`config.mk`:
```
export PLATFORM = ihp-sg13g2
export DESIGN_NAME = i2c_slave_byte_ctrl
export DESIGN_NICKNAME = d
export VERILOG_FILES = /design/src/rtl/i2c_slave_byte_ctrl_pkg.sv /design/src/rtl/i2c_slave_byte_ctrl_bus_sync.sv /design/src/rtl/i2c_slave_byte_ctrl.sv
export SDC_FILE = /design/constraint.sdc
export NUM_CORES = 1
export LEC_CHECK = 0
export BUFFER_PORTS_ARGS = -buffer_cell sg13g2_buf_2
export CAP_MARGIN = 20
export CORE_MARGIN = 20
export CORE_UTILIZATION = 62
export DETAILED_ROUTE_END_ITERATION = 16
export GPL_TIMING_DRIVEN = 0
export PLACE_DENSITY = 0.87
export SLEW_MARGIN = 5
export SYNTH_ARGS = -nofsm -noshare
export SYNTH_HDL_FRONTEND = slang
export SYNTH_SLANG_ARGS = --single-unit
```
`constraint.sdc`:
```
create_clock -name Clk -period 3.3 [get_ports Clk]
set_input_delay 0.66 -clock Clk [delete_from_list [all_inputs] [get_ports Clk]]
set_output_delay 0.66 -clock Clk [all_outputs]
set_load 0.02 [all_outputs]
```
`src/rtl/i2c_slave_byte_ctrl_pkg.sv`:
```
// Shared types and defaults for the I2C slave byte controller and its bus front end.
package i2c_slave_byte_ctrl_pkg;

  typedef enum logic [2:0] {
    ST_IDLE     = 3'd0,
    ST_ADDR     = 3'd1,
    ST_ADDR_ACK = 3'd2,
    ST_RX       = 3'd3,
    ST_RX_ACK   = 3'd4,
    ST_TX       = 3'd5,
    ST_TX_ACK   = 3'd6,
    ST_IGNORE   = 3'd7
  } state_t;

  localparam logic [6:0] DEF_SLV_ADDR    = 7'h50;
  localparam int         DEF_SYNC_STAGES = 2;

  // General call (address 0) is never claimed.
  function automatic logic addr_hit(input logic [6:0] addr, input logic [6:0] own);
    return (addr == own) && (addr != 7'd0);
  endfunction

endpackage

```
`src/rtl/i2c_slave_byte_ctrl_bus_sync.sv`:
```
// SCL/SDA synchronizers plus one delay stage; derives SCL edges and START/STOP conditions.
module i2c_slave_bus_sync
  import i2c_slave_byte_ctrl_pkg::*;
#(
  parameter int SYNC_STAGES = DEF_SYNC_STAGES
) (
  input  logic clk,
  input  logic scl_async,
  input  logic sda_async,
  output logic sda_sync,
  output logic scl_rise,
  output logic scl_fall,
  output logic start_det,
  output logic stop_det
);

  logic [SYNC_STAGES-1:0] scl_chain_reg;
  logic [SYNC_STAGES-1:0] sda_chain_reg;
  logic                   scl_dly_reg;
  logic                   sda_dly_reg;
  logic                   scl_sync;

  // No reset: the chain keeps tracking the live bus, so a reset can never fabricate an edge.
  always_ff @(posedge clk) begin
    scl_chain_reg <= {scl_chain_reg[SYNC_STAGES-2:0], scl_async};
    sda_chain_reg <= {sda_chain_reg[SYNC_STAGES-2:0], sda_async};
    scl_dly_reg   <= scl_sync;
    sda_dly_reg   <= sda_sync;
  end

  assign scl_sync = scl_chain_reg[SYNC_STAGES-1];
  assign sda_sync = sda_chain_reg[SYNC_STAGES-1];

  assign scl_rise = scl_sync & ~scl_dly_reg;
  assign scl_fall = ~scl_sync & scl_dly_reg;

  // SCL must be high on both samples, so an SDA edge coincident with an SCL edge stays data.
  assign start_det = scl_sync & scl_dly_reg & sda_dly_reg & ~sda_sync;
  assign stop_det  = scl_sync & scl_dly_reg & ~sda_dly_reg & sda_sync;

endmodule

```
`src/rtl/i2c_slave_byte_ctrl.sv`:
```
// Byte-level I2C slave: address match, byte receive/transmit, open-drain SDA via output enable.
module i2c_slave_byte_ctrl
  import i2c_slave_byte_ctrl_pkg::*;
#(
  parameter logic [6:0] SLV_ADDR    = DEF_SLV_ADDR,
  parameter int         SYNC_STAGES = DEF_SYNC_STAGES
) (
  input  logic       Clk,
  input  logic       Rst,
  input  logic       Scl_i,
  input  logic       Sda_i,
  output logic       Sda_oe,
  input  logic       Ack_en,
  input  logic [7:0] Tx_data,
  output logic       Tx_load,
  output logic [7:0] Rx_data,
  output logic       Rx_valid,
  output logic       Addr_match,
  output logic       Rw,
  output logic       Master_nack,
  output logic       Stop_det,
  output logic       Busy
);

  logic sda_sync, scl_rise, scl_fall, start_det, stop_det;

  i2c_slave_bus_sync #(.SYNC_STAGES(SYNC_STAGES)) u_bus_sync (
    .clk       (Clk),
    .scl_async (Scl_i),
    .sda_async (Sda_i),
    .sda_sync  (sda_sync),
    .scl_rise  (scl_rise),
    .scl_fall  (scl_fall),
    .start_det (start_det),
    .stop_det  (stop_det)
  );

  state_t     state_reg, state_next;
  logic [2:0] bit_cnt_reg, bit_cnt_next;
  logic [7:0] shift_reg, shift_next;
  logic [6:0] tx_bits_reg, tx_bits_next;
  logic       byte_done_reg, byte_done_next;
  logic       sda_oe_reg, sda_oe_next;
  logic       rw_reg, rw_next;
  logic [7:0] rx_data_reg, rx_data_next;
  logic       busy_reg, busy_next;
  logic       rx_valid_reg, rx_valid_next;
  logic       addr_match_reg, addr_match_next;
  logic       tx_load_reg, tx_load_next;
  logic       master_nack_reg, master_nack_next;
  logic       stop_det_reg, stop_det_next;
  logic [7:0] rx_byte;

  assign rx_byte = {shift_reg[6:0], sda_sync};

  always_ff @(posedge Clk) begin
    if (Rst) begin
      state_reg       <= ST_IDLE;
      bit_cnt_reg     <= '0;
      shift_reg       <= '0;
      tx_bits_reg     <= '0;
      byte_done_reg   <= 1'b0;
      sda_oe_reg      <= 1'b0;
      rw_reg          <= 1'b0;
      rx_data_reg     <= '0;
      busy_reg        <= 1'b0;
      rx_valid_reg    <= 1'b0;
      addr_match_reg  <= 1'b0;
      tx_load_reg     <= 1'b0;
      master_nack_reg <= 1'b0;
      stop_det_reg    <= 1'b0;
    end else begin
      state_reg       <= state_next;
      bit_cnt_reg     <= bit_cnt_next;
      shift_reg       <= shift_next;
      tx_bits_reg     <= tx_bits_next;
      byte_done_reg   <= byte_done_next;
      sda_oe_reg      <= sda_oe_next;
      rw_reg          <= rw_next;
      rx_data_reg     <= rx_data_next;
      busy_reg        <= busy_next;
      rx_valid_reg    <= rx_valid_next;
      addr_match_reg  <= addr_match_next;
      tx_load_reg     <= tx_load_next;
      master_nack_reg <= master_nack_next;
      stop_det_reg    <= stop_det_next;
    end
  end

  always_comb begin
    state_next       = state_reg;
    bit_cnt_next     = bit_cnt_reg;
    shift_next       = shift_reg;
    tx_bits_next     = tx_bits_reg;
    byte_done_next   = byte_done_reg;
    sda_oe_next      = sda_oe_reg;
    rw_next          = rw_reg;
    rx_data_next     = rx_data_reg;
    busy_next        = busy_reg;
    rx_valid_next    = 1'b0;
    addr_match_next  = 1'b0;
    tx_load_next     = 1'b0;
    master_nack_next = 1'b0;
    stop_det_next    = 1'b0;

    if (start_det) begin
      state_next     = ST_ADDR;
      bit_cnt_next   = '0;
      byte_done_next = 1'b0;
      sda_oe_next    = 1'b0;
      busy_next      = 1'b1;
    end else if (stop_det) begin
      state_next     = ST_IDLE;
      byte_done_next = 1'b0;
      sda_oe_next    = 1'b0;
      busy_next      = 1'b0;
      stop_det_next  = 1'b1;
    end else begin
      case (state_reg)
        ST_ADDR, ST_RX: begin
          if (scl_rise) begin
            shift_next   = rx_byte;
            bit_cnt_next = bit_cnt_reg + 3'd1;
            if (bit_cnt_reg == 3'd7) begin
              byte_done_next = 1'b1;
              if (state_reg == ST_ADDR) begin
                rw_next         = sda_sync;
                addr_match_next = addr_hit(rx_byte[7:1], SLV_ADDR);
              end else begin
                rx_data_next  = rx_byte;
                rx_valid_next = 1'b1;
              end
            end
          end else if (scl_fall && byte_done_reg) begin
            // byte_done separates the fall ending bit 8 from the fall right after START.
            byte_done_next = 1'b0;
            if (state_reg == ST_ADDR) begin
              if (addr_hit(shift_reg[7:1], SLV_ADDR)) begin
                sda_oe_next = 1'b1;
                state_next  = ST_ADDR_ACK;
              end else begin
                state_next  = ST_IGNORE;
              end
            end else begin
              sda_oe_next = Ack_en;
              state_next  = ST_RX_ACK;
            end
          end
        end
        ST_ADDR_ACK: begin
          if (scl_fall) begin
            bit_cnt_next = '0;
            if (rw_reg) begin
              tx_bits_next = Tx_data[6:0];
              tx_load_next = 1'b1;
              sda_oe_next  = ~Tx_data[7];
              state_next   = ST_TX;
            end else begin
              sda_oe_next  = 1'b0;
              state_next   = ST_RX;
            end
          end
        end
        ST_RX_ACK: begin
          if (scl_fall) begin
            sda_oe_next  = 1'b0;
            bit_cnt_next = '0;
            state_next   = ST_RX;
          end
        end
        ST_TX: begin
          if (scl_fall) begin
            if (bit_cnt_reg == 3'd7) begin
              sda_oe_next  = 1'b0;
              bit_cnt_next = '0;
              state_next   = ST_TX_ACK;
            end else begin
              sda_oe_next  = ~tx_bits_reg[6];
              tx_bits_next = {tx_bits_reg[5:0], 1'b0};
              bit_cnt_next = bit_cnt_reg + 3'd1;
            end
          end
        end
        ST_TX_ACK: begin
          // A NACK leaves on the rise, so any fall still seen here ends an ACKed byte.
          if (scl_rise && sda_sync) begin
            master_nack_next = 1'b1;
            state_next       = ST_IGNORE;
          end else if (scl_fall) begin
            tx_bits_next = Tx_data[6:0];
            tx_load_next = 1'b1;
            sda_oe_next  = ~Tx_data[7];
            bit_cnt_next = '0;
            state_next   = ST_TX;
          end
        end
        ST_IGNORE: begin
          sda_oe_next = 1'b0;
        end
        default: begin
          state_next = state_reg;
        end
      endcase
    end
  end

  assign Sda_oe      = sda_oe_reg;
  assign Tx_load     = tx_load_reg;
  assign Rx_data     = rx_data_reg;
  assign Rx_valid    = rx_valid_reg;
  assign Addr_match  = addr_match_reg;
  assign Rw          = rw_reg;
  assign Master_nack = master_nack_reg;
  assign Stop_det    = stop_det_reg;
  assign Busy        = busy_reg;

endmodule

```
# == Yosys cells after proc, flatten, opt, wreduce, memory -nomap -nowiden ==
# Index checks and enable logic that the tools add are counted.
# op_classes
n_mux,52
reduce_logical,29
eq_ne,31
div_mod_pow,0
n_lt_le_gt_ge,0
bitwise_logic,20
n_shift,0
mul,0
addsub,1
# ops
cell,n
two-way mux 3 bit,16
two-way mux 7 bit,6
two-way mux 1 bit,25
inequality test 4 bit (second input constant),6
inequality test 2 bit (second input constant),11
case mux 7 bit (3 select lines),1
nonzero test 7 bit,3
AND reduction 9 bit,2
AND reduction 8 bit,2
== test 3 bit (second input constant),5
case mux 3 bit (5 select lines),1
== test 7 bit (second input constant),2
inverter 1 bit,13
case mux 3 bit (4 select lines),1
AND reduction 6 bit,2
AND 1 bit,7
OR reduction 7 bit,1
== test 3 x 2 -> 1 bit (second input constant),2
inequality test 3 bit (second input constant),2
case mux 1 bit (6 select lines),1
nonzero test 6 bit,1
OR reduction 2 bit,3
OR reduction 6 bit,1
inequality test 5 bit (second input constant),1
other kinds (14),18
# word_totals
reg_bits,44
memories,0
inputBits,13
elab_cells,152
romBits,0
latchBits,0
output_inout_bits,16
ram_bits,0

# == Longest topological paths before layout ==
# Gate-level depths: netlist (run 1).
# depth
word_depth,9
depth_mapped,7

# == Modules after synthesis ==
# Synthesis (run 1) repeated with hierarchy kept, for this count alone.
# unflattened
cells_unflattened,247
hier_area_um2,4165.7
# modules_own_cells
mod,cells_per_inst,area_each_um2,n_inst,seq_area_each_um2
i2c_slave_byte_ctrl,233,3792.0,1,1861.6
i2c_slave_bus_sync,14,373.8,1,293.9

# == Worst setup path after synthesis (run 1) ==
# Ideal clock, no wire load.
# synth_timing
kind,input -> register
startpoint,input Rst
endpoint,register state_reg[2]
slack_ns,2.090
cell_stages,5
n_path_buf,0
arrival_time_ns,1.084
setup_time_ns,0.127
cell_sequence,inv_1 > o21ai_1 > a21oi_1 > nand4_1 > o21ai_1
# synth_via
elab_chain_len,1
# synth_lines
element,line_no,rtl
start: declaration,i2c_slave_byte_ctrl.sv:9,"input logic Rst,"
OR reduction 3 bit (no source line),--,
end signal: assignment,i2c_slave_byte_ctrl.sv:73,state_reg <= state_next;
end: declaration,i2c_slave_byte_ctrl.sv:38,"state_t state_reg, state_next;"
# Every way passes these cells.
# A chain may end at the register's enable or synchronous reset.

# == Worst setup path after layout (run 1) ==
# layout_timing
startpoint,register state_reg[0]
endpoint,"register rx_data_reg[6], in the netlist Rx_data[6]"
# layout_via
elab_chain_len,3
elab_cells_between_ends,5
cone_classes,eq/ne (2); bitwise (1); reduce/logical (2)
# layout_lines
element,line_no,rtl
== test 3 x 1 -> 1 bit or == test 3 x 2 -> 1 bit (tied branches),"i2c_slave_byte_ctrl.sv:119, i2c_slave_byte_ctrl.sv:126",
OR reduction 2 bit or inverter 1 bit (tied branches),--,
AND reduction 6 bit (no source line) *,--,
end signal: assignment,i2c_slave_byte_ctrl.sv:80,rx_data_reg <= rx_data_next;
end: declaration,i2c_slave_byte_ctrl.sv:45,"logic [7:0] rx_data_reg, rx_data_next;"
# Mark *: on every way between the ends. The rest lies on a longest branch, timed or not.

==> metrics.md, run 1 <==
| Metric | Value |
|---|---|
| Max incr delay on CP | about 0.26 ns |
| N_taps | 0 |
| Number of antenna diodes | 0 |
| Initial standard-cell utilization of the core | 66.6% |
| Share of cells above drive strength 1 | 14.5% |
| Die width | between 100 and 150 um |
| Average footprint of a synthesized cell | ~17 um^2 |
| Worst hold margin | ~0.20 ns |
| Area of the placeable core | 6060 um^2 |
| Share of the cycle needed by the critical path after routing | about half |
| Filler cell count in the final layout | 263 |
| Minimum clock period after layout | 1.67 ns |
| Register-to-Register Setup Slack | 1.63 ns |
| Number of post-CTS setup repair buffers | 0 |
| FF-to-FF End | Rx_data[6] |
| IR drop worst, VDD | around 2300 uV |
| Post-layout instance area | 4840 um^2 |
| Critical Path End Type | flop |
| Number of buffers and inverters on the critical path | 4 |
| Worst endpoint data arrival time | 1.76 ns |
| Slowest cell on the critical path | nor3_2 |
| Root buf cell | buf_4 |
| Clock Skews | 0.00577 ns |
| Transition time at the pin with the least slew margin | around 0.27 ns |
| Number of buffers inserted during clock tree synthesis | 9 |
| Vertical extent of the die | 121 um |
| Path type of the worst setup path | flop to flop |
| Internal power consumption | between 800 and 900 uW |
| Initial antenna violation count | 0 |
| Peak fanout along the critical path | 8 |
| Via-per-instance ratio | around 5.8 |
| Residual DRC count | 0 |
| Outcome | completed |
| Total of warnings raised by yosys | 1 |
| Clock tree buffer depth | 2 |
| Port Buffer Count | 28 |
| Final net count | roughly 350 |
| TNS Setup | 0 ns |
| H-tree depth | 3 |
| Placement Setup Slack | roughly 1.7 ns |
| CTS tree | built |
| Hold Violations, Final | 0 |
| Number of instances in the placed design | 324 |
| Critical path data required time | 3.39 ns |
| Number of DRC markers after the initial detailed-route iteration | 170 |
| Part of the Yosys area used for sequential elements | between 50% and 60% |
| Final number of setup-violating endpoints | 0 |
| Number of violations of the max-capacitance limit | 0 |
| Worst r2r path cells | 9 |
| Congestion Overflow GR | 0 |
| Post-route non-filler standard cell count | around 340 |
| Post-synth cell types | 30 |
| Total I/O pin count | 29 |
| Area enclosed by the die boundary | 14,600 um^2 |
| Sort of element at the start of the critical path | flop |
| Switching Fraction | 18.1% |
| Clock edge transition at the registers on the reported setup and hold paths | 0.04 ns |
| Final Routed Wirelength | roughly 7300 um |
| Mapped cell area | 4040 um^2 |
| Post-synthesis register bit count | 44 |
| Max Freq | 0.599 GHz |
| Min-Delay Startpoint | u_bus_sync.scl_chain_reg[0] |
| Leak Pwr | 100 nW |
| Vias in the first global route | ~1.9k |
| R2R Path Start | state_reg[0] |
| Relative max-transition margin | 89.1% |
| Core utilization of the finished layout | ~80% |
| Total power draw | 1.09 mW |
| Area after DPL | 4690 um^2 |
| Switching Power | 198 uW |
| Combinational Power Share | 12.3% |
| Unrepaired setup endpoints after global routing | no |
| All-layer global routing usage | 7.45% |
| Per-cell routed wire length | 21.8 um |
| Number of max-fanout violations in the final report | 0 |
| Count of pins over their slew limit | 0 |
| Number of gates resized after cts | 0 |
| Synth-to-layout area growth | 20.0% |
| Number of routed nets with antenna violations | 0 |
| Wire length of the first global-routing pass | 11,800 um |
| Via count | 1,939 |
| Hpwl dp | 5710 um |
| Placer Congestion | 0.470 |
| Number of hold buffers added after cts | 0 |
| Cells along the critical path | buf_16, buf_1, nand2b_2, nand2b_2, buf_8, buf_1, nor3_2, nand2_1, a21oi_1 |
| Source-to-sink clock delay at the later pin of the worst-skew pair | around 0.22 ns |
| Power density over the cells | ~230 nW/um^2 |
| Maximum number of pins on one net before global-route repair | 9 |
| Number of cells on the worst hold path | 0 |
| Router iterations before antenna repair | 4 |
| Sequential fraction of design power | between 60% and 70% |
| Clock network power share | 19.8% |
| Classification of the worst-slack hold path | flop to flop |
| Clock Sink Count | 44 |
| Family with the most delay on the worst path | simple AND/OR/NAND/NOR gates |
| Final WS setup | 1.63 ns |
| Core Rows | 20 |
| Gate Count Post-Synth | 241 |
| Hold EP | u_bus_sync.scl_chain_reg[1] |
synth_stat cells:
cell	number	area, um^2
a21o_1	1	12.7
a21oi_1	29	263
a221oi_1	5	72.6
a22oi_1	2	21.7
and2_1	4	36.3
and3_1	2	25.4
and4_1	2	29.0
buf_1	5	36.3
buf_16	1	45.4
buf_2	3	27.2
buf_4	1	14.5
buf_8	1	23.6
dfrbpq_1	44	2160
inv_1	7	38.1
mux2_1	9	163
nand2_1	44	319
nand2b_1	7	63.5
nand2b_2	2	29.0
nand3_1	4	36.3
nand3b_1	4	50.8
nand4_1	4	43.5
nor2_1	19	138
nor2b_1	8	72.6
nor2b_2	3	38.1
nor3_1	13	118
nor3_2	1	16.3
nor4_1	1	10.9
o21ai_1	13	118
or2_1	1	9.07
tiehi	1	7.26
power by group through the flow:
stage | combinational [mW] | sequential (mW) | clock [mW]
after floorplan | 0.0976 | 0.750 | 0
after global placement | 0.121 | 0.752 | 0
after detailed placement | 0.129 | 0.752 | 0
after CTS | 0.130 | 0.742 | 0.226
after global routing | 0.147 | 0.743 | 0.249
final | 0.134 | 0.743 | 0.217
placed cells by master, fill, tap and decap left out:
cell type,netlist,layout
dfrbpq_1,44,44
tiehi,1,44
nand2_1,44,44
buf_2,3,31
a21oi_1,29,29
nor2_1,19,19
buf_1,5,17
o21ai_1,13,13
nor3_1,13,13
inv_1,7,11
buf_4,1,10
mux2_1,9,9
nor2b_1,8,8
nand2b_1,7,7
a221oi_1,5,5
nand3_1,4,4
and2_1,4,4
nand3b_1,4,4
nand4_1,4,4
nor2b_2,3,3
nand2b_2,2,2
and3_1,2,2
and4_1,2,2
a22oi_1,2,2
buf_16,1,1
buf_8,1,1
nor3_2,1,1
a21o_1,1,1
nor4_1,1,1
or2_1,1,1
per-layer routing:
metal | GRT usage (%) | wire length, um | vias up
Metal5 | 0 | 0 | -
Metal4 | 0 | 382 | 0
Metal3 | 10.0 | 3010 | 71
Metal2 | 21.3 | 3950 | 860
Metal1 | - | - | 1008
worst max-delay path by stage:
| stage | from | cells past startpoint | end |
|---|---|---|---|
| floorplan | Rst | 5 | state_reg[2] |
| global placement | Rst | 6 | state_reg[2] |
| detailed placement | state_reg[0] | 9 | Rx_data[1] |
| CTS | state_reg[0] | 9 | Rx_data[6] |
| global route | state_reg[0] | 9 | Rx_data[1] |
| finish | state_reg[0] | 9 | Rx_data[6] |
final cells by class:
cell class / instances / area [um^2] / area share (%)
Sequential cell: 44 / 2160 / 44.5
Multi-Input combinational cell: 178 / 1690 / 34.9
Timing Repair Buffer: 40 / 341 / 7.05
Tie cell: 44 / 319 / 6.60
Buffer: 11 / 147 / 3.04
Clock buffer: 9 / 131 / 2.70
Inverter: 7 / 38.1 / 0.787
Clock inverter: 4 / 21.8 / 0.450
cells by family (layout without fill, tap and decap cells):
kind of cell    count (synthesis)  count (layout)  share of synthesized area (%)
compound gates                 50              50                           12.1
flops                          44              44                           53.4
mux                             9               9                           4.05
simple gates                  119             119                           25.7
buf+inv                        18              71                           4.59
other cells                     1              44                          0.180
Power figures use the tool's default switching activity.
==> inputs of run 2 (changes only) <==
Settings changed: CORE_UTILIZATION 62 to 52, PLACE_DENSITY 0.87 to 0.77.
Clock period 3.3 ns to 1.5 ns, I/O delays scaled along.
==> metrics.md, run 2 (same netlist as run 1, synthesis figures left out) <==
| Metric | Value |
|---|---|
| Outcome | completed (unchanged) |
| Root buf cell | buf_4 (unchanged) |
| Source-to-sink clock delay at the later pin of the worst-skew pair | 0.22 ns (about the same) |
| Critical Path End Type | flop (unchanged) |
| Core utilization of the finished layout | 67.0% (was 79.9%) |
| Number of cells on the worst hold path | 1 (was 0) |
| Relative max-transition margin | 89.1% (about the same) |
| Area enclosed by the die boundary | 16,400 um^2 (was 14,600 um^2) |
| Core Rows | 22 (was 20) |
| TNS Setup | 0 ns (unchanged) |
| Congestion Overflow GR | 0 (unchanged) |
| All-layer global routing usage | 6.13% (was 7.45%) |
| Combinational Power Share | 12.3% (about the same) |
| Clock tree buffer depth | 2 (unchanged) |
| Number of DRC markers after the initial detailed-route iteration | 170 (unchanged) |
| Share of cells above drive strength 1 | 15.5% (was 14.5%) |
| Worst r2r path cells | 10 (was 9) |
| Initial antenna violation count | 0 (unchanged) |
| Critical path data required time | 1.59 ns (was 3.39 ns) |
| Max Freq | 0.723 GHz (was 0.599 GHz) |
| Router iterations before antenna repair | 5 (was 4) |
| Leak Pwr | 172 nW (was 100 nW) |
| Final net count | 352 (was 348) |
| Unrepaired setup endpoints after global routing | no (unchanged) |
| Vias in the first global route | 1,888 (was 1,879) |
| Sort of element at the start of the critical path | flop (unchanged) |
| Path type of the worst setup path | flop to flop (unchanged) |
| Port Buffer Count | 28 (unchanged) |
| H-tree depth | 3 (unchanged) |
| Post-route Metal2 wirelength | 3850 um (was 3950 um) |
| Total I/O pin count | 29 (unchanged) |
| IR drop worst, VDD | 4100 uV (was 2340 uV) |
| Number of max-fanout violations in the final report | 0 (unchanged) |
| Max incr delay on CP | 0.23 ns (was 0.26 ns) |
| Number of buffers inserted during clock tree synthesis | 9 (unchanged) |
| Placer Congestion | 0.470 (about the same) |
| Via-per-instance ratio | 5.52 (was 5.75) |
| Sequential fraction of design power | 67.7% (was 67.9%) |
| Initial standard-cell utilization of the core | 55.2% (was 66.6%) |
| Clock Skews | 0.00454 ns (was 0.00577 ns) |
| Clock Sink Count | 44 (unchanged) |
| Number of routed nets with antenna violations | 0 (unchanged) |
| Wire length of the first global-routing pass | 11,200 um (was 11,800 um) |
| Classification of the worst-slack hold path | input pin to flop (was flop to flop) |
| Vertical extent of the die | 128 um (was 121 um) |
| Number of instances in the placed design | 324 (unchanged) |
| Switching Power | 438 uW (was 198 uW) |
| CTS tree | built (unchanged) |
| Length of routed Metal4 wiring | 323 um (was 382 um) |
| Share of the cycle needed by the critical path after routing | 92.2% (was 50.6%) |
| Count of pins over their slew limit | 0 (unchanged) |
| Post-layout instance area | 4890 um^2 (was 4840 um^2) |
| Maximum number of pins on one net before global-route repair | 9 (unchanged) |
| Hpwl dp | 5480 um (was 5710 um) |
| Post-route non-filler standard cell count | 341 (was 337) |
| Cells along the critical path | buf_16, buf_2, nand2b_2, nand2b_2, buf_8, buf_2, nor3_2, buf_8, nand2_1, a21oi_1 (was buf_16, buf_1, nand2b_2, nand2b_2, buf_8, buf_1, nor3_2, nand2_1, a21oi_1) |
| Most frequent cells in the layout | 44 x dfrbpq_1, 44 x tiehi, 44 x nand2_1 (unchanged) |
| Synth-to-layout area growth | 21.2% (was 20.0%) |
| Minimum clock period after layout | 1.38 ns (was 1.67 ns) |
| Wire length on Metal3 | 2910 um (was 3010 um) |
| Internal power consumption | 1.97 mW (was 896 uW) |
| Worst endpoint data arrival time | 1.48 ns (was 1.76 ns) |
| Peak fanout along the critical path | 8 (unchanged) |
| Power density over the cells | 493 nW/um^2 (was 226 nW/um^2) |
| Slowest cell on the critical path | dfrbpq_1 (was nor3_2) |
| Transition time at the pin with the least slew margin | 0.274 ns (was 0.273 ns) |
| Number of antenna diodes | 0 (unchanged) |
| Worst hold margin | 0.160 ns (was 0.198 ns) |
| Via count | 1,882 (was 1,939) |
| Clock network power share | 19.9% (was 19.8%) |
| Final number of setup-violating endpoints | 0 (unchanged) |
| Per-cell routed wire length | 20.8 um (was 21.8 um) |
| Clock edge transition at the registers on the reported setup and hold paths | 0.04 ns (about the same) |
| Area after DPL | 4690 um^2 (unchanged) |
| Final Routed Wirelength | 7110 um (was 7340 um) |
| Number of violations of the max-capacitance limit | 0 (unchanged) |
| Residual DRC count | 0 (unchanged) |
| Hold Violations, Final | 0 (unchanged) |
| Area of the placeable core | 7300 um^2 (was 6060 um^2) |
| Switching Fraction | 18.2% (was 18.1%) |
| Die width | 128 um (was 121 um) |
| N_taps | 0 (unchanged) |
[run 2: cell count changes in the layout (fill, tap and decap cells not counted)]
| cell | previous run | this run |
|---|---|---|
| buf_2 | 31 | 34 |
| buf_8 | 1 | 2 |
[run 2: critical path: cells and delay by family (launching register included)]
kind,cells,cell delay (ns)
buffers and inverters,5,0.54
AO/OA/AOI/OAI,1,0.07
AND/OR/NAND/NOR,4,0.41
flip-flops,1,0.23
[run 2: final timing paths]
kind | slack [ns] | startpoint | end
worst max-delay path | 0.12 | state_reg[0] | Rx_data[1]
worst min-delay path | 0.16 | Sda_i | u_bus_sync.sda_chain_reg[0]
worst max register to register | 0.12 | state_reg[0] | Rx_data[1]
worst min register to register | 0.20 | u_bus_sync.scl_chain_reg[0] | u_bus_sync.scl_chain_reg[1]
[run 2: final cells by class]
cell class	instances	area, um^2
Multi-Input combinational cell	178	1690
Inverter	7	38.1
Fill cell	374	2410
Timing Repair Buffer	44	392
Buffer	11	147
Tie cell	44	319
Sequential cell	44	2160
Clock buffer	9	131
Clock inverter	4	21.8
[run 2: metrics by stage]
step / setup slack [ns] / total power [mW]
after CTS: 0.00701 / 2.42
after detailed placement: -0.146 / 1.94
after global routing: 0.0113 / 2.50
final: 0.116 / 2.41
after floorplan: 0.428 / 1.87
after global placement: 0.264 / 1.92
[run 2: layer usage]
layer | part of all wire [%] | up-vias | GRT usage (%)
Metal1 | - | 1019 | -
Metal2 | 54 | 807 | 16.0
Metal3 | 41 | 53 | 9.25
Metal4 | 4.5 | 3 | 0.116
Metal5 | 0.24 | - | 0
[run 2: timing repair]
action                     4_1_cts  5_1_grt
hold buffers                     0        0
pin swaps                        1        1
setup buffers                    2        2
gates resized for setup          1        2
setup endpoints to repair       10       16
[run 2: power groups by stage]
stage | clock network, mW | registers (mW) | logic [mW]
after global placement | 0 | 1.65 | 0.268
after detailed placement | 0 | 1.65 | 0.284
final | 0.481 | 1.63 | 0.298
after floorplan | 0 | 1.65 | 0.215
after global routing | 0.545 | 1.63 | 0.324
after CTS | 0.500 | 1.63 | 0.289
==> inputs of run 3 (changes only) <==
Settings changed: ABC_AREA from default to 1, PLACE_DENSITY 0.77 to 0.78.
==> metrics.md, run 3 <==
| Metric | Value |
|---|---|
| Switching Power | 541 uW (was 438 uW) |
| Area enclosed by the die boundary | 16,100 um^2 (was 16,400 um^2) |
| Family with the most delay on the worst path | buffers and inverters (unchanged) |
| Placement Setup Slack | -0.0406 ns (was -0.146 ns) |
| Wire length on Metal3 | 2750 um (was 2910 um) |
| Per-cell routed wire length | 18.9 um (was 20.8 um) |
| CTS tree | built (unchanged) |
| Path type of the worst setup path | input pin to flop (was flop to flop) |
| Final number of setup-violating endpoints | 0 (unchanged) |
| Final net count | 356 (was 352) |
| Critical Path End Type | flop (unchanged) |
| Via count | 1,834 (was 1,882) |
| Most used flip-flop cell after synthesis | dfrbpq_1 (unchanged) |
| Leading post-synthesis cells by cell area | dfrbpq_1 55%, a21oi_1 8.6%, nand2_1 6.3%, nor2_1 6.3%, o21ai_1 5.1% (was dfrbpq_1 53%, nand2_1 7.9%, a21oi_1 6.5%, mux2_1 4.0%, nor2_1 3.4%) |
| Power density over the cells | 543 nW/um^2 (was 493 nW/um^2) |
| Synth-to-layout area growth | 20.2% (was 21.2%) |
| Post-layout instance area | 4720 um^2 (was 4890 um^2) |
| Synth cell count leaders | 44 x dfrbpq_1, 37 x a21oi_1, 34 x nand2_1, 34 x nor2_1, 22 x o21ai_1 (was 44 x dfrbpq_1, 44 x nand2_1, 29 x a21oi_1) |
| Biggest area consumer among synthesized cells | dfrbpq_1 (unchanged) |
| All-layer global routing usage | 5.95% (was 6.13%) |
| Max Freq | 0.759 GHz (was 0.723 GHz) |
| Internal power consumption | 2.02 mW (was 1.97 mW) |
| Total I/O pin count | 29 (unchanged) |
| Most frequent cell after synthesis | dfrbpq_1 |
| Max incr delay on CP | 0.21 ns (was 0.23 ns) |
| Clock Skews | 0.00396 ns (was 0.00454 ns) |
| Initial antenna violation count | 0 (unchanged) |
| Port Buffer Count | 27 (was 28) |
| Final WS setup | 0.183 ns (was 0.116 ns) |
| Crit-path most repeated cell | buf_1 |
| Length of routed Metal4 wiring | 184 um (was 323 um) |
| FF-to-FF End | tx_bits_reg[4] (was Rx_data[1]) |
| Fraction of post-synthesis cell area in the top cell type by area | 54.9% (was 53.4%) |
| Number of hold buffers added after cts | 0 (unchanged) |
| Root buf cell | buf_4 (unchanged) |
| Transition time at the pin with the least slew margin | 0.220 ns (was 0.274 ns) |
| Router iterations before antenna repair | 5 (unchanged) |
| Wire length of the first global-routing pass | 10,700 um (was 11,200 um) |
| Slowest cell on the critical path | buf_1 (was dfrbpq_1) |
| Gate Count Post-Synth | 253 (was 241) |
| Hold EP | u_bus_sync.sda_chain_reg[0] (unchanged) |
| Sort of element at the start of the critical path | input pin (was flop) |
| Die width | 127 um (was 128 um) |
| Total of warnings raised by yosys | 1 (unchanged) |
| Congestion Overflow GR | 0 (unchanged) |
| Vertical extent of the die | 127 um (was 128 um) |
| Min-Delay Startpoint | Sda_i (unchanged) |
| Maximum number of pins on one net before global-route repair | 9 (unchanged) |
| Average footprint of a synthesized cell | 15.5 um^2 (was 16.7 um^2) |
| N_taps | 0 (unchanged) |
| Clock tree buffer depth | 2 (unchanged) |
| Leak Pwr | 169 nW (was 172 nW) |
| Footprint of the flip-flops and latches | 2160 um^2 (unchanged) |
| Final Routed Wirelength | 6520 um (was 7110 um) |
| Worst r2r path cells | 11 (was 10) |
| Number of buffers and inverters on the critical path | 7 (was 5) |
| Most frequent cells in the layout | 44 x dfrbpq_1, 44 x tiehi, 37 x a21oi_1 (was 44 x dfrbpq_1, 44 x tiehi, 44 x nand2_1) |
| Hpwl dp | 5260 um (was 5480 um) |
| Clock edge transition at the registers on the reported setup and hold paths | 0.04 ns (about the same) |
| Total power draw | 2.56 mW (was 2.41 mW) |
| Hold Violations, Final | 0 (unchanged) |
| Number of gates resized after cts | 0 (was 1) |
| H-tree depth | 3 (unchanged) |
| Minimum clock period after layout | 1.32 ns (was 1.38 ns) |
| R2R Path Start | u_bus_sync.sda_chain_reg[1] (was state_reg[0]) |
| Share of cells above drive strength 1 | 17.4% (was 15.5%) |
| Relative max-transition margin | 91.2% (was 89.1%) |
| Core Rows | 22 (unchanged) |
| Part of the Yosys area used for sequential elements | 54.9% (was 53.4%) |
| Vias in the first global route | 1,871 (was 1,888) |
| Register-to-Register Setup Slack | 0.20 ns (was 0.12 ns) |
| IR drop worst, VDD | 4890 uV (was 4100 uV) |
| Critical path data required time | 1.60 ns (was 1.59 ns) |
| Multi-input logic area | 1510 um^2 (was 1690 um^2) |
| Filler cell count in the final layout | 403 (was 374) |
| Highest metal layer with signal wires | Metal5 (unchanged) |
| Mapped cell area | 3920 um^2 (was 4040 um^2) |
| Placer Congestion | 0.484 (was 0.470) |
| Unrepaired setup endpoints after global routing | no (unchanged) |
| Post-synth cell types | 26 (was 30) |
| Initial standard-cell utilization of the core | 54.6% (was 55.2%) |
| Classification of the worst-slack hold path | input pin to flop (unchanged) |
| Share of the cycle needed by the critical path after routing | 87.8% (was 92.2%) |
| Post-route Metal2 wirelength | 3560 um (was 3850 um) |
| Clock network power share | 19.0% (was 19.9%) |
| Outcome | completed (unchanged) |
| Post-synthesis register bit count | 44 (unchanged) |
| Peak fanout along the critical path | 8 (unchanged) |
| Count of pins over their slew limit | 0 (unchanged) |
| Residual DRC count | 0 (unchanged) |
| Area of the placeable core | 7190 um^2 (was 7300 um^2) |
| Area after DPL | 4530 um^2 (was 4690 um^2) |
| Number of antenna diodes | 0 (unchanged) |
| Number of routed nets with antenna violations | 0 (unchanged) |
| Number of violations of the max-capacitance limit | 0 (unchanged) |
| Switching Fraction | 21.1% (was 18.2%) |
| Cells along the critical path | buf_1, buf_1, inv_1, buf_2, buf_1, buf_4, buf_1, o21ai_1, a21oi_1 (was buf_16, buf_2, nand2b_2, nand2b_2, buf_8, buf_2, nor3_2, buf_8, nand2_1, a21oi_1) |
| TNS Setup | 0 ns (unchanged) |
| Clock Sink Count | 44 (unchanged) |
| Number of cells on the worst hold path | 1 (unchanged) |
| Sequential fraction of design power | 66.0% (was 67.7%) |
| Worst endpoint data arrival time | 1.41 ns (was 1.48 ns) |
| Combinational Power Share | 15.1% (was 12.3%) |
| Number of buffers inserted during clock tree synthesis | 9 (unchanged) |
| Source-to-sink clock delay at the later pin of the worst-skew pair | 0.23 ns (was 0.22 ns) |
| Number of max-fanout violations in the final report | 0 (unchanged) |
| Via-per-instance ratio | 5.32 (was 5.52) |
| Number of DRC markers after the initial detailed-route iteration | 54 (was 170) |
## run 3: cell type report
type,instances,share of cell area (%)
tie cells,44,6.77
plain buffers,7,1.96
clock buffers,9,2.77
flip-flops and latches,44,45.7
inverters,26,3.39
clock inverters,4,0.462
repair buffers,36,6.93
multi-input cells,175,32.0
## run 3: power groups by stage
| stage | combinational (mW) | clock, mW | sequential (mW) |
|---|---|---|---|
| floorplan | 0.287 | 0 | 1.71 |
| global placement | 0.368 | 0 | 1.71 |
| detailed placement | 0.380 | 0 | 1.71 |
| CTS | 0.382 | 0.498 | 1.69 |
| global route | 0.438 | 0.536 | 1.69 |
| finish | 0.386 | 0.485 | 1.69 |
## run 3: cell families after synthesis
group                  synth area share [%]
AOI/OAI and AO/OA                      14.7
other                                 0.185
and+or+nand+nor                        23.8
DFF                                    54.9
buffers and inverters                  6.43
## run 3: through the flow
| step | util [%] | std cells | hold slack, ns |
|---|---|---|---|
| floorplan | - | 296 | 0.184 |
| global placement | 62.4 | 323 | 0.184 |
| detailed placement | 63.1 | 330 | 0.188 |
| CTS | 65.2 | 343 | 0.151 |
| global route | 65.6 | 345 | 0.135 |
| finish | 65.6 | 345 | 0.160 |
## run 3: worst max path at each step
stage | start | cells past startpoint | to | slack (ns)
5_1_grt | u_bus_sync.sda_chain_reg[1] | 11 | tx_bits_reg[4] | 0.05
2_1_floorplan | bit_cnt_reg[0] | 7 | Rx_data[5] | 0.52
3_3_place_gp | Rst | 6 | Addr_match | 0.28
4_1_cts | bit_cnt_reg[0] | 8 | Rx_data[5] | 0.11
6_report | Rst | 9 | Rx_data[4] | 0.18
3_5_place_dp | Rst | 9 | Rx_data[4] | -0.04
## run 3: what timing repair did
item / CTS / global route
endpoints found under the hold margin: 0 / 0
setup buffers: 0 / 2
endpoints found under the setup margin: 0 / 1
## run 3: layer usage
layer   vias up  GRT usage [%]
Metal1      999              -
Metal4        5              0
Metal2      785           15.5
Metal3       45           9.11
Metal5        -              0
